==> src/rtl/pipeline_hazard_ctrl_if.sv <==
// Hazard-controller bundle: ID/EX/MEM hazard inputs and the stall/flush outputs.
// master = pipeline side (drives the hazard inputs), slave = controller side.
interface pipeline_hazard_ctrl_if;
  logic [3:0] src1;
  logic [3:0] src2;
  logic       two_src;
  logic [3:0] exe_dest;
  logic       exe_wb_en;
  logic       exe_mem_read;
  logic [3:0] mem_dest;
  logic       mem_wb_en;
  logic       branch_taken;
  logic       mem_req;
  logic       freeze_if;
  logic       freeze_id;
  logic       flush_id;
  logic       flush_exe;
  logic       freeze_all;
  logic       mem_busy;

  modport master (
    output src1, src2, two_src, exe_dest, exe_wb_en, exe_mem_read,
           mem_dest, mem_wb_en, branch_taken, mem_req,
    input  freeze_if, freeze_id, flush_id, flush_exe, freeze_all, mem_busy
  );

  modport slave (
    input  src1, src2, two_src, exe_dest, exe_wb_en, exe_mem_read,
           mem_dest, mem_wb_en, branch_taken, mem_req,
    output freeze_if, freeze_id, flush_id, flush_exe, freeze_all, mem_busy
  );
endinterface

==> src/rtl/pipeline_hazard_ctrl.sv <==
// Central stall/flush controller for the 5-stage pipeline.
// Combinational RAW / branch handling plus a small FSM that freezes the whole
// pipeline for a fixed-latency data-memory access (MEM_LAT cycles in MEM).
// Optional feature macro: PIPE_FWD_EN (forwarding present -> only load-use stalls).
module pipeline_hazard_ctrl #(
  parameter int MEM_LAT = 5
) (
  input logic                  clk,
  input logic                  rst,
  pipeline_hazard_ctrl_if.slave hz
);

  typedef enum logic [1:0] {
    S_IDLE = 2'd0,
    S_WAIT = 2'd1,
    S_DONE = 2'd2
  } state_t;

  // Frozen cycles still owed after the first one (the IDLE cycle that sees
  // mem_req is itself frozen). Zero means the access goes straight to DONE.
  localparam logic [3:0] CNT_LOAD = 4'(MEM_LAT - 2);

  state_t     state_q, state_d;
  logic [3:0] cnt_q, cnt_d;
  logic       freeze_all_c;
  logic       mem_busy_c;
  logic       raw_c;
  logic       freeze_if_c, freeze_id_c, flush_id_c, flush_exe_c;

  // State register; reset abandons any in-flight access.
  always_ff @(posedge clk) begin
    if (!rst) begin
      state_q <= S_IDLE;
      cnt_q   <= '0;
    end else begin
      state_q <= state_d;
      cnt_q   <= cnt_d;
    end
  end

  // Memory-access sequencing: cnt holds the frozen cycles remaining in WAIT,
  // including the current one, so WAIT lasts MEM_LAT-2 cycles.
  always_comb begin
    state_d      = state_q;
    cnt_d        = cnt_q;
    freeze_all_c = 1'b0;
    mem_busy_c   = 1'b0;
    case (state_q)
      S_IDLE: begin
        if (hz.mem_req) begin
          freeze_all_c = 1'b1;
          if (CNT_LOAD == 4'd0) begin
            state_d = S_DONE;
            cnt_d   = '0;
          end else begin
            state_d = S_WAIT;
            cnt_d   = CNT_LOAD;
          end
        end
      end
      S_WAIT: begin
        freeze_all_c = 1'b1;
        mem_busy_c   = 1'b1;
        if (cnt_q <= 4'd1) begin
          state_d = S_DONE;
          cnt_d   = '0;
        end else begin
          cnt_d = cnt_q - 4'd1;
        end
      end
      S_DONE: begin
        // The finished instruction is still in MEM: ignore its mem_req here.
        state_d = S_IDLE;
      end
      default: begin
        state_d = S_IDLE;
        cnt_d   = '0;
      end
    endcase
  end

`ifdef PIPE_FWD_EN
  logic unused_mem_fields;
  assign unused_mem_fields = ^{hz.mem_dest, hz.mem_wb_en};

  // With forwarding, only a load feeding the very next instruction must stall.
  always_comb begin
    raw_c = hz.exe_mem_read && hz.exe_wb_en &&
            ((hz.src1 == hz.exe_dest) || (hz.two_src && (hz.src2 == hz.exe_dest)));
  end
`else
  logic unused_load_flag;
  assign unused_load_flag = hz.exe_mem_read;

  // Without forwarding, any pending write to a source register stalls.
  always_comb begin
    raw_c = (hz.exe_wb_en && (hz.src1 == hz.exe_dest)) ||
            (hz.mem_wb_en && (hz.src1 == hz.mem_dest)) ||
            (hz.two_src && hz.exe_wb_en && (hz.src2 == hz.exe_dest)) ||
            (hz.two_src && hz.mem_wb_en && (hz.src2 == hz.mem_dest));
  end
`endif

  // Output priority: memory freeze, then branch flush, then RAW stall.
  always_comb begin
    freeze_if_c = 1'b0;
    freeze_id_c = 1'b0;
    flush_id_c  = 1'b0;
    flush_exe_c = 1'b0;
    if (!rst) begin
      freeze_if_c = 1'b0;
    end else if (freeze_all_c) begin
      freeze_if_c = 1'b1;
      freeze_id_c = 1'b1;
    end else if (hz.branch_taken) begin
      // A hazard seen alongside a taken branch is on the wrong path.
      flush_id_c  = 1'b1;
      flush_exe_c = 1'b1;
    end else if (raw_c) begin
      freeze_if_c = 1'b1;
      freeze_id_c = 1'b1;
      flush_exe_c = 1'b1;
    end
  end

  assign hz.freeze_if  = freeze_if_c;
  assign hz.freeze_id  = freeze_id_c;
  assign hz.flush_id   = flush_id_c;
  assign hz.flush_exe  = flush_exe_c;
  assign hz.freeze_all = rst && freeze_all_c;
  assign hz.mem_busy   = rst && mem_busy_c;

endmodule

==> src/flat_wrapper.sv <==
// flat-port wrapper written by rule: the top's interface ports become plain ports
module pipeline_hazard_ctrl_flat 
#(
  parameter int MEM_LAT = 5
)
  (clk, rst, hz_src1, hz_src2, hz_two_src, hz_exe_dest, hz_exe_wb_en, hz_exe_mem_read, hz_mem_dest, hz_mem_wb_en, hz_branch_taken, hz_mem_req, hz_freeze_if, hz_freeze_id, hz_flush_id, hz_flush_exe, hz_freeze_all, hz_mem_busy);
  pipeline_hazard_ctrl_if hz_i ();
  input logic clk;
  input logic rst;
  input wire logic [$bits(hz_i.src1)-1:0] hz_src1;
  input wire logic [$bits(hz_i.src2)-1:0] hz_src2;
  input wire logic [$bits(hz_i.two_src)-1:0] hz_two_src;
  input wire logic [$bits(hz_i.exe_dest)-1:0] hz_exe_dest;
  input wire logic [$bits(hz_i.exe_wb_en)-1:0] hz_exe_wb_en;
  input wire logic [$bits(hz_i.exe_mem_read)-1:0] hz_exe_mem_read;
  input wire logic [$bits(hz_i.mem_dest)-1:0] hz_mem_dest;
  input wire logic [$bits(hz_i.mem_wb_en)-1:0] hz_mem_wb_en;
  input wire logic [$bits(hz_i.branch_taken)-1:0] hz_branch_taken;
  input wire logic [$bits(hz_i.mem_req)-1:0] hz_mem_req;
  output wire logic [$bits(hz_i.freeze_if)-1:0] hz_freeze_if;
  output wire logic [$bits(hz_i.freeze_id)-1:0] hz_freeze_id;
  output wire logic [$bits(hz_i.flush_id)-1:0] hz_flush_id;
  output wire logic [$bits(hz_i.flush_exe)-1:0] hz_flush_exe;
  output wire logic [$bits(hz_i.freeze_all)-1:0] hz_freeze_all;
  output wire logic [$bits(hz_i.mem_busy)-1:0] hz_mem_busy;
  assign hz_i.src1 = hz_src1;
  assign hz_i.src2 = hz_src2;
  assign hz_i.two_src = hz_two_src;
  assign hz_i.exe_dest = hz_exe_dest;
  assign hz_i.exe_wb_en = hz_exe_wb_en;
  assign hz_i.exe_mem_read = hz_exe_mem_read;
  assign hz_i.mem_dest = hz_mem_dest;
  assign hz_i.mem_wb_en = hz_mem_wb_en;
  assign hz_i.branch_taken = hz_branch_taken;
  assign hz_i.mem_req = hz_mem_req;
  assign hz_freeze_if = hz_i.freeze_if;
  assign hz_freeze_id = hz_i.freeze_id;
  assign hz_flush_id = hz_i.flush_id;
  assign hz_flush_exe = hz_i.flush_exe;
  assign hz_freeze_all = hz_i.freeze_all;
  assign hz_mem_busy = hz_i.mem_busy;
  pipeline_hazard_ctrl #(.MEM_LAT(MEM_LAT)) u_core (.clk(clk), .rst(rst), .hz(hz_i));
endmodule
==> config.mk <==
export PLATFORM = ihp-sg13g2
export DESIGN_NAME = pipeline_hazard_ctrl_flat
export DESIGN_NICKNAME = d
export VERILOG_FILES = /design/src/rtl/pipeline_hazard_ctrl_if.sv /design/src/rtl/pipeline_hazard_ctrl.sv /design/src/flat_wrapper.sv
export SDC_FILE = /design/constraint.sdc
export NUM_CORES = 1
export LEC_CHECK = 0
export BUFFER_PORTS_ARGS = -buffer_cell sg13g2_buf_2
export CORE_AREA = 24 24 87 90
export DETAILED_ROUTE_END_ITERATION = 10
export DIE_AREA = 0 0 111 114
export PLACE_DENSITY = 0.58
export SLEW_MARGIN = 20
export SYNTH_ARGS = -nofsm -noshare
export SYNTH_HDL_FRONTEND = slang
export SYNTH_SLANG_ARGS = --single-unit
==> constraint.sdc <==
create_clock -name clk -period 1.14 [get_ports clk]
set_clock_uncertainty 0.2 [all_clocks]
set_input_delay 0.114 -clock clk [delete_from_list [all_inputs] [get_ports clk]]
set_output_delay 0.114 -clock clk [all_outputs]
set_load 0.05 [all_outputs]
; Yosys cells after proc, flatten, opt, wreduce, memory -nomap -nowiden
; Index checks and enable logic that the tools add are counted.
[word_totals]
word_cells = 46
in_bits = 24
regBits = 6
[op_classes]
addsub = 1
n_eq_ne = 8
order_cmp = 1
mux = 19
n_bitwise = 1
reduce_logical = 14
[ops]
columns = cell, count
row1 = $eq A4 B4 Y1, 4
row2 = $mux W1, 12
row3 = $pmux W4 S3, 1
row4 = $logic_and A1 B1 Y1, 8
row5 = $mux W4, 2
row6 = $le A4 B1 Y1 const B, 1
row7 = $mux W2, 2
row8 = $pmux W2 S2, 1
row9 = $reduce_and A2 Y1, 2
row10 = $sub A4 B1 Y4 const B, 1
row11 = $logic_or A1 B1 Y1, 3
row12 = $eq A2 B1 Y1 const B, 1
row13 = $eq A2 B2 Y1 const B, 1
row14 = $logic_not A2 Y1, 1
row15 = $ne A2 B1 Y1 const B, 1
row16 = $ne A2 B2 Y1 const B, 1
row17 = $pmux W1 S2, 1
row18 = $not A1 Y1, 1

; Longest topological paths before layout
; Gate-level depths: netlist of run 1.
[depth]
ltp_word = 9
ltp_mapped = 6

; Least setup slack after synthesis of run 1
; Ideal clock, no wire load.
[synth_timing]
kind = in2out
startpoint = input port hz_exe_dest[0]
endpoint = output port hz_freeze_if
n_path_buf = 1
path_slack_ns = -0.379
stages = 6
t_arrival_ns = 1.205
cell_sequence = xnor2_1 > nand3_1 > nor4_2 > nor4_2 > o21ai_1 > buf_1
[synth_via]
elab_chain_len = 9
elab_cells_between_ends = 11
[synth_rtl]
columns = item, line
row1 = from (decl), flat_wrapper.sv:13  ; input wire logic [$bits(hz_i.exe_dest)-1:0] hz_exe_dest;
row2 = $eq A4 B4 Y1, pipeline_hazard_ctrl.sv:97  ; raw_c = (hz.exe_wb_en && (hz.src1 == hz.exe_dest)) ||
row3 = $logic_and A1 B1 Y1, pipeline_hazard_ctrl.sv:97
row4 = $logic_or A1 B1 Y1, pipeline_hazard_ctrl.sv:97
row5 = $logic_or A1 B1 Y1 *, pipeline_hazard_ctrl.sv:98  ; (hz.mem_wb_en && (hz.src1 == hz.mem_dest)) ||
row6 = $logic_or A1 B1 Y1 *, pipeline_hazard_ctrl.sv:99  ; (hz.two_src && hz.exe_wb_en && (hz.src2 == hz.exe_dest)) ||
row7 = $mux W1 * (4 in a row), -
row8 = to (decl), flat_wrapper.sv:20  ; output wire logic [$bits(hz_i.freeze_if)-1:0] hz_freeze_if;
; Mark *: on every way between the ends. The rest lies on a longest branch, timed or not.

; Worst setup path in the final report of run 1
[layout_timing]
startpoint = input port hz_exe_dest[0]
endpoint = output port hz_freeze_if
[layout_via]
elab_chain_len = 9
elab_cells_between_ends = 11
[layout_rtl]
columns = item, line
row1 = $eq A4 B4 Y1, pipeline_hazard_ctrl.sv:97
row2 = $logic_and A1 B1 Y1, pipeline_hazard_ctrl.sv:97
row3 = $logic_or A1 B1 Y1, pipeline_hazard_ctrl.sv:97
row4 = $logic_or A1 B1 Y1 *, pipeline_hazard_ctrl.sv:98
row5 = $logic_or A1 B1 Y1 *, pipeline_hazard_ctrl.sv:99
row6 = $mux W1 *, pipeline_hazard_ctrl.sv:119  ; end else if (raw_c) begin
row7 = $mux W1 *, pipeline_hazard_ctrl.sv:115  ; end else if (hz.branch_taken) begin
row8 = $mux W1 *, pipeline_hazard_ctrl.sv:112  ; end else if (freeze_all_c) begin
row9 = $mux W1 *, pipeline_hazard_ctrl.sv:110  ; if (!rst) begin
; Marked as above.

==> results.sh, run 1 <==
export IMPL_status="complete, but fails checks"
export IMPL_violations="setup timing"
export IMPL_setup_ws_ns=-0.05814
export IMPL_cts_buffer_depth=2
export IMPL_clock_latency_ns=0.14
export IMPL_synth_compound_area_share_pct=11.01
export IMPL_min_period_ns=1.198
export IMPL_register_area_um2=293.9
export IMPL_slew_violations=0
export IMPL_worstRegToRegCells=5
export IMPL_ys_types=20
export IMPL_leakage_nw=155.9
export IMPL_cp_start_kind="input pin"
export IMPL_syn_area_per_cell_um2=14.33
export IMPL_crit_type="input pin to primary output"
export IMPL_final_common_cell="buf_2"
export IMPL_yosys_area_top_type="dfrbpq_1"
export IMPL_route_detailed_drc=0
export IMPL_num_rows=16
export IMPL_drt_first_iter_violations=37
export IMPL_final_cell_mix="buf_2, xor2_1, o21ai_1"
export IMPL_drv_fanout=0
export IMPL_grt_max_degree=6
export IMPL_synth_xor_area_share_pct=24.95
export IMPL_gp_congestion=0.4659
export IMPL_relSlewSlack_pct=93.48
export IMPL_ys_ff_latch=6
export IMPL_path_max_fanout=2
export IMPL_die_area_um2=12650
export IMPL_power_density_nw_per_um2=403.6
export IMPL_final_hold_violation_count=0
export IMPL_start_util_pct=26.00
export IMPL_cts_root_buffer="buf_2"
export IMPL_synth_warnings=1
export IMPL_area_delta_synth_final_pct=47.71
export IMPL_rr_startpoint="u_core.state_q[0]"
export IMPL_hold_depth=3
export IMPL_cts_tree="done"
export IMPL_fillerInstances=250
export IMPL_grt_overflow=0
export IMPL_diodes=0
export IMPL_rsz0062_at_grt="yes"
export IMPL_clock_sinks=6
export IMPL_h_tree_depth=1
export IMPL_final_area_um2=1461
export IMPL_worstPathRequired_ns=0.83
export IMPL_whs_endpoint="u_core.state_q[1]"
export IMPL_reg2reg_to="u_core.cnt_q[2]"
export IMPL_drtPass1Iterations=4
export IMPL_crit_path_end_kind="primary output"
export IMPL_viasPerCell=5.009
export IMPL_detail_route_antenna_nets=0
export IMPL_via_count=536
export IMPL_clkTransAtPathRegs_ns=0.04
export IMPL_ys_seq_area_share_pct=29.72
export IMPL_multiInputGateArea_um2=675.0
export IMPL_dp_hpwl_um=2173
export IMPL_fin_nets=133
export IMPL_min_from="rst"
export IMPL_muxShareOfSynthArea_pct=0
export IMPL_die_w_um=111
export IMPL_ios=30
export IMPL_min_path_type="input pin to flip-flop"
export IMPL_synth_comb_area_leader="simple AND/OR/NAND/NOR gates"
export IMPL_grt_usage_pct=3.040
export IMPL_synthCells=69
export IMPL_drive_gt1_share_pct=36.45
export IMPL_routedWlPerCell_um=24.13
export IMPL_tapCellCount=0
export IMPL_setup_violations=2
export IMPL_post_place_ws_ns=-0.08679
export IMPL_grt_antenna_before_repair=0
export IMPL_reg2reg_slack_ns=0.12
export IMPL_tightest_slew_ns=0.1634
export IMPL_ir_worst_vdd_mv=1.533
export IMPL_syn_area_um2=988.8
export IMPL_maxCapViolations=0
export IMPL_numCtsBuffers=3
export IMPL_die_h_um=114
export IMPL_synth_top_cell_area_share_pct=29.72
export IMPL_io_buffers=28
export IMPL_grt_pass1_vias=602
export IMPL_grt_pass1_wl_um=3974
export IMPL_synth_simple_area_share_pct=30.64
export IMPL_max_freq_mhz=834.6
export IMPL_fin_tns_setup_ns=-0.1162
export IMPL_period_share_pct=105.1
export IMPL_critical_path_arrival_ns=0.88
export IMPL_routed_wl_um=2582
export IMPL_yosys_top_cells_area="dfrbpq_1, xor2_1, nor4_2, o21ai_1, xnor2_1"
export IMPL_dpl_cell_area_um2=1279
export IMPL_core_area_um2=3803
## worst max path at each step
stage,end,depth (start not counted),from,slack (ns)
3_3_place_gp,hz_freeze_if,7,hz_exe_dest[0],-0.06
2_1_floorplan,hz_freeze_if,6,hz_exe_dest[0],-0.34
5_1_grt,hz_freeze_id,7,hz_exe_dest[0],-0.17
3_5_place_dp,hz_freeze_if,7,hz_exe_dest[0],-0.09
4_1_cts,hz_freeze_if,7,hz_exe_dest[0],-0.08
6_report,hz_freeze_if,7,hz_exe_dest[0],-0.06
## cell type report
class | instances | share of cell area (%)
repair buffers | 31 | 27.33
flip-flops and latches | 6 | 20.12
inverters | 4 | 1.491
tie cells | 6 | 2.981
clock buffers | 3 | 1.863
multi-input cells | 57 | 46.21
## state kept, by name, summed over array words and instances (netlist names)
name and count:
u_core.state_q 2, u_core.cnt_q 4
## cells by family after synthesis
family | Yosys count
compound gates | 12
xor+xnor | 17
buf+inv | 5
flops | 6
other cells | 1
simple gates | 28
## per-stage QoR
step           cells  power (mW)  hold WS (ns)  utilization [%]
2_1_floorplan     74      0.4109    -0.0004402                -
3_3_place_gp     102      0.4706       0.06301            33.64
3_5_place_dp     102      0.4703       0.06871            33.64
4_1_cts          107      0.5927       0.02543            38.26
5_1_grt          107      0.6220       0.04308            38.41
6_report         107      0.5895       0.03082            38.41
## synth_stat cells (all sizes together)
master and number:
xor2 13, o21ai 8, dfrbpq 6, nand2 5, nor4 5, a21oi 4, and2 4, inv 4
nor2 4, xnor2 4, nand3 2, nor2b 2, nor3 2, or2 2, buf 1, nand2b 1
or3 1, tiehi 1
## power by group
group          switching, mW  internal (mW)  total [mW]
logic                 0.0926         0.0937       0.186
clock network         0.0440         0.0516      0.0957
registers            0.00855          0.299       0.307
total                  0.145          0.444       0.590
## critical path: stages
cell	delay, ns
buf_16	0.05
xnor2_1	0.08
nand3_1	0.11
nor4_2	0.13
nor4_2	0.08
o21ai_1	0.15
buf_4	0.17
## repair_timing
| item | in CTS | in global routing |
|---|---|---|
| setup buffers | 0 | 0 |
| endpoints found under the hold margin | 3 | 0 |
| endpoints found under the setup margin | 3 | 3 |
| hold buffers | 2 | 0 |
| gates resized for setup | 10 | 1 |
| pin swaps | 0 | 1 |
## metal layers
metal | GRT usage, % | up-vias | wire length, µm
Metal5 | 0 | - | 0
Metal4 | 0 | 0 | 26
Metal3 | 3.495 | 2 | 762
Metal2 | 9.526 | 229 | 1792
Metal1 | - | 305 | -
(Power assumes the default switching activity.)
==> run 2, diff against run 1 <==
--- a/config.mk
+++ b/config.mk
@@ -6,10 +6,13 @@
 export NUM_CORES = 1
 export LEC_CHECK = 0
 export BUFFER_PORTS_ARGS = -buffer_cell sg13g2_buf_2
+export CELL_PAD_IN_SITES_DETAIL_PLACEMENT = 0
+export CELL_PAD_IN_SITES_GLOBAL_PLACEMENT = 1
 export CORE_AREA = 24 24 87 90
 export DETAILED_ROUTE_END_ITERATION = 10
 export DIE_AREA = 0 0 111 114
-export PLACE_DENSITY = 0.58
+export MAX_ROUTING_LAYER = Metal4
+export PLACE_DENSITY = 0.72
 export SLEW_MARGIN = 20
 export SYNTH_ARGS = -nofsm -noshare
 export SYNTH_HDL_FRONTEND = slang
==> run 2 against run 1 <==
Against the previous run: the run still ends with setup timing unresolved; critical endpoint is now hz_freeze_id; register-to-register slack barely moved; sequential share of layout area rose by 0.28 points; sequential power barely moved; hold slack improved by 0.018 ns; power rose by 0.31%; worst setup slack got worse by 0.0094 ns; flip-flop and latch count did not move; critical path depth did not move; cell count rose by 0.93%.
==> results.sh, run 2 (synthesized netlist as in run 1, its figures left out) <==
export IMPL_die_w_um=111
export IMPL_seqPwrFrac_pct=51.8
export IMPL_path_max_fanout=2
export IMPL_combinationalPowerShare_pct=31.5
export IMPL_clock_latency_ns=0.14
export IMPL_die_area_um2=12650
export IMPL_clkTransAtPathRegs_ns=0.04
export IMPL_final_hold_violation_count=0
export IMPL_cts_root_buffer="buf_2"
export IMPL_swShare_pct=25.18
export IMPL_start_util_pct=26.00
export IMPL_tightest_slew_ns=0.1636
export IMPL_final_cell_mix="buf_2, xor2_1, o21ai_1"
export IMPL_drtPass1Iterations=4
export IMPL_grt_pass1_vias=588
export IMPL_dp_hpwl_um=2103
export IMPL_period_share_pct=105.9
export IMPL_via_count=530
export IMPL_grt_pass1_wl_um=3643
export IMPL_power_switching_uw=148.9
export IMPL_clock_sinks=6
export IMPL_cp_start_kind="input pin"
export IMPL_detail_route_antenna_nets=0
export IMPL_cts_buffer_depth=2
export IMPL_routedWlPerCell_um=22.34
export IMPL_reg2reg_slack_ns=0.13
export IMPL_critical_path_arrival_ns=0.89
export IMPL_worstPathRequired_ns=0.83
export IMPL_final_area_um2=1450
export IMPL_h_tree_depth=1
export IMPL_largest_register_ffs=4
export IMPL_grt_use_metal2_pct=7.675
export IMPL_power_uw=591.4
export IMPL_rsz0062_at_grt="yes"
export IMPL_routed_wl_um=2413
export IMPL_ios=30
export IMPL_drive_gt1_share_pct=37.96
export IMPL_hold_ws_ns=0.04858
export IMPL_slew_violations=0
export IMPL_crit_type="input pin to primary output"
export IMPL_leakage_nw=153.8
export IMPL_reg_top3="u_core.cnt_q: 4 flops, u_core.state_q: 2 flops"
export IMPL_cts_tree="done"
export IMPL_top_usage_layer="Metal2"
export IMPL_power_density_nw_per_um2=407.9
export IMPL_crit_path_end_kind="primary output"
export IMPL_setup_violations=3
export IMPL_diodes=0
export IMPL_pwr_share_clk_pct=16.7
export IMPL_tapCellCount=0
export IMPL_grt_max_degree=6
export IMPL_fin_nets=134
export IMPL_setup_ws_ns=-0.06758
export IMPL_grt_usage_pct=3.825
export IMPL_maxCapViolations=0
export IMPL_status="complete, but fails checks"
export IMPL_min_period_ns=1.208
export IMPL_area_delta_synth_final_pct=46.61
export IMPL_num_rows=16
export IMPL_core_area_um2=3803
export IMPL_grt_use_metal4_pct=0
export IMPL_drt_first_iter_violations=23
export IMPL_internal_power_uw=442.3
export IMPL_dpl_cell_area_um2=1286
export IMPL_drv_fanout=0
export IMPL_route_detailed_drc=0
export IMPL_globalRoutemetal3Util_pct=3.808
export IMPL_numCtsBuffers=3
export IMPL_top_register="u_core.cnt_q"
export IMPL_gp_congestion=0.6377
export IMPL_grt_antenna_before_repair=0
export IMPL_grt_overflow=0
export IMPL_final_common_cell="buf_2"
export IMPL_die_h_um=114
export IMPL_max_freq_mhz=828.1
export IMPL_min_path_type="input pin to flip-flop"
export IMPL_io_buffers=28
export IMPL_violations="setup timing"
export IMPL_relSlewSlack_pct=93.48
export IMPL_viasPerCell=4.907
export IMPL_ir_worst_vdd_mv=1.651
-- run 2: stage by stage --
step                worst slack (ns)  std cells  TNS [ns]  utilization [%]
global placement            -0.04644        103  -0.09515            33.83
detailed placement          -0.07509        103   -0.1607            33.83
finish                      -0.06758        108   -0.1491            38.12
global route                 -0.1527        108   -0.3936            38.12
floorplan                    -0.3417         74   -0.4100                -
CTS                         -0.07408        108   -0.1402            37.45
-- run 2: final cells by class --
cell class                 instances  area, µm²
inverter                           4      21.77
fill                             256       2353
timing repair buffer              32      382.8
clock buffer                       3      27.22
tie                                6      43.55
multi-input combinational         57      678.6
sequential                         6      295.7
-- run 2: worst paths after layout --
check,startpoint,end,cells after the start
worst min register to register,u_core.cnt_q[3],u_core.cnt_q[3],2
worst max-delay path,hz_src2[1],hz_freeze_id,7
worst min-delay path,rst,u_core.cnt_q[1],3
worst max register to register,u_core.state_q[0],u_core.cnt_q[2],5
-- run 2: critical path: stages --
cell and delay (ns):
buf_2 0.06, xnor2_1 0.09, nand3_1 0.12, nor4_2 0.12, nor4_2 0.07, o21ai_1 0.14, buf_4 0.17
-- run 2: per-layer routing --
layer   vias up  wire, µm
Metal3        0       855
Metal1      307         -
Metal5        -         0
Metal2      223      1558
Metal4        0         0
-- run 2: power by group through the flow --
| stage | clock, mW | combinational [mW] | sequential [mW] |
|---|---|---|---|
| CTS | 0.102 | 0.181 | 0.306 |
| global placement | 0 | 0.162 | 0.309 |
| floorplan | 0 | 0.102 | 0.308 |
| finish | 0.0988 | 0.186 | 0.306 |
| detailed placement | 0 | 0.162 | 0.309 |
| global route | 0.110 | 0.202 | 0.307 |
-- run 2: timing repair --
item | 4_1_cts | 5_1_grt
setup buffers | 1 | 0
gates resized for setup | 8 | 5
hold buffers | 1 | 0
endpoints found under the hold margin | 2 | 0
pin swaps | 1 | 3
setup endpoints to repair | 3 | 5
==> run 3, diff against run 2 <==
--- a/config.mk
+++ b/config.mk
@@ -13,6 +13,7 @@
 export DIE_AREA = 0 0 111 114
 export MAX_ROUTING_LAYER = Metal4
 export PLACE_DENSITY = 0.72
+export SETUP_SLACK_MARGIN = 0.3
 export SLEW_MARGIN = 20
 export SYNTH_ARGS = -nofsm -noshare
 export SYNTH_HDL_FRONTEND = slang
==> run 3 against run 2 <==
Against the previous run: the run ends with hold timing, setup timing unresolved; cell area is 13% higher; combinational power up 15%; flip-flop and latch count unchanged; critical path type unchanged; largest power group unchanged; via count up 6.6%; maximum frequency shrank 1.9%.
==> results.sh, run 3 (synthesized netlist as in run 1, its figures left out) <==
export IMPL_setup_violations=3
export IMPL_largest_register_ffs=4
export IMPL_numCtsBuffers=3
export IMPL_grt_pass1_wl_um=3880
export IMPL_start_util_pct=26.00
export IMPL_worstPathRequired_ns=0.83
export IMPL_period_share_pct=108.0
export IMPL_relSlewSlack_pct=93.39
export IMPL_via_count=565
export IMPL_violations="hold timing, setup timing"
export IMPL_rsz0062_at_grt="yes"
export IMPL_grt_overflow=0
export IMPL_critical_path_arrival_ns=0.92
export IMPL_crit_path_max_incr_delay_ns=0.17
export IMPL_clock_latency_ns=0.14
export IMPL_fin_tns_setup_ns=-0.2140
export IMPL_instances_no_fill=118
export IMPL_path_cells="buf_16 > buf_1 > xor2_1 > nor4_2 > nor4_2 > o21ai_1 > buf_4"
export IMPL_status="complete, but fails checks"
export IMPL_min_period_ns=1.231
export IMPL_setup_ws_ns=-0.09086
export IMPL_fin_nets=143
export IMPL_critical_path_buf_inv_count=3
export IMPL_reg2reg_to="u_core.cnt_q[2]"
export IMPL_min_from="rst"
export IMPL_drv_fanout=0
export IMPL_power_density_nw_per_um2=386.5
export IMPL_path_max_fanout=2
export IMPL_worstRegToRegCells=7
export IMPL_clkTransAtPathRegs_ns=0.04
export IMPL_cp_start_kind="input pin"
export IMPL_die_w_um=111
export IMPL_grt_pass1_vias=612
export IMPL_dp_hpwl_um=2072
export IMPL_drtPass1Iterations=4
export IMPL_min_path_type="input pin to flip-flop"
export IMPL_h_tree_depth=1
export IMPL_tightest_slew_ns=0.1657
export IMPL_max_freq_mhz=812.4
export IMPL_ios=30
export IMPL_num_rows=16
export IMPL_cts_tree="done"
export IMPL_die_area_um2=12650
export IMPL_top_register="u_core.cnt_q"
export IMPL_leakage_nw=147.7
export IMPL_gp_congestion=0.6345
export IMPL_drive_gt1_share_pct=42.37
export IMPL_critPathTopFamily="buffers and inverters"
export IMPL_viasPerCell=4.788
export IMPL_detail_route_antenna_nets=0
export IMPL_die_h_um=114
export IMPL_maxCapViolations=0
export IMPL_drt_first_iter_violations=12
export IMPL_slew_violations=0
export IMPL_whs_endpoint="u_core.cnt_q[3]"
export IMPL_routed_wl_um=2567
export IMPL_grt_antenna_before_repair=0
export IMPL_final_cell_mix="buf_2, xor2_1, buf_1"
export IMPL_ir_worst_vdd_mv=1.999
export IMPL_cts_root_buffer="buf_2"
export IMPL_hold_depth=3
export IMPL_fin_util_pct=42.94
export IMPL_final_area_um2=1633
export IMPL_power_uw=631.2
export IMPL_slowest_stage="nor4_2"
export IMPL_dpl_cell_area_um2=1297
export IMPL_clock_sinks=6
export IMPL_reg2reg_slack_ns=0.12
export IMPL_crit_type="input pin to primary output"
export IMPL_final_common_cell="buf_2"
export IMPL_crit_path_end_kind="primary output"
export IMPL_final_hold_violation_count=3
export IMPL_reg_top3="u_core.cnt_q: 4 flops, u_core.state_q: 2 flops"
export IMPL_area_delta_synth_final_pct=65.14
export IMPL_routedWlPerCell_um=21.75
export IMPL_fillerInstances=242
export IMPL_grt_max_degree=8
export IMPL_dp_cells=102
export IMPL_core_area_um2=3803
export IMPL_route_detailed_drc=0
export IMPL_cts_buffer_depth=2
export IMPL_tapCellCount=0
export IMPL_rr_startpoint="u_core.state_q[1]"
export IMPL_hold_ws_ns=-0.02818
export IMPL_crit_top_cell="nor4_2"
export IMPL_post_place_ws_ns=-0.05046
export IMPL_grt_usage_pct=3.940
export IMPL_diodes=0
export IMPL_io_buffers=28
## run 3: metal layers
metal   part of all wire, %  wire length (µm)  global-route usage (%)
Metal2                   66              1707                   8.292
Metal3                   33               841                   3.637
Metal4                 0.70                18                       0
Metal5                    0                 0                       -
## run 3: power by group
| group | internal, mW | total (mW) | switching [mW] |
|---|---|---|---|
| clock network | 0.0615 | 0.110 | 0.0482 |
| logic | 0.113 | 0.214 | 0.100 |
| registers | 0.300 | 0.308 | 0.00760 |
| total | 0.475 | 0.631 | 0.156 |
## run 3: repair_timing
| item | in CTS | in global routing |
|---|---|---|
| setup endpoints to repair | 12 | 12 |
| resized for setup | 22 | 3 |
| hold endpoints to repair | 3 | 3 |
| setup buffers | 10 | 2 |
| pin swaps | 12 | 10 |
## run 3: how the worst max path moves through the flow
stage	slack (ns)	cells after the start	startpoint	endpoint
global placement	-0.05	7	hz_exe_dest[0]	hz_freeze_if
floorplan	-0.34	6	hz_exe_dest[0]	hz_freeze_if
finish	-0.09	7	hz_src2[0]	hz_freeze_id
global route	-0.15	7	hz_src2[0]	hz_freeze_id
detailed placement	-0.05	7	hz_src2[0]	hz_freeze_id
CTS	-0.05	7	hz_mem_dest[1]	hz_freeze_id
## run 3: layout make-up
type | instances | area (µm²) | share of cell area [%]
clock buffers | 4 | 34.47 | 2.111
tie cells | 6 | 43.55 | 2.667
repair buffers | 41 | 537.1 | 32.89
flip-flops and latches | 6 | 299.4 | 18.33
inverters | 4 | 23.59 | 1.444
multi-input cells | 57 | 694.9 | 42.56
## run 3: worst register-to-register path: stages, from the launching register on
cell      delay, ns
dfrbpq_2       0.21
buf_8          0.07
buf_1          0.07
nor2b_2        0.04
or2_1          0.12
o21ai_1        0.05
a21oi_1        0.08
nor2_1         0.06
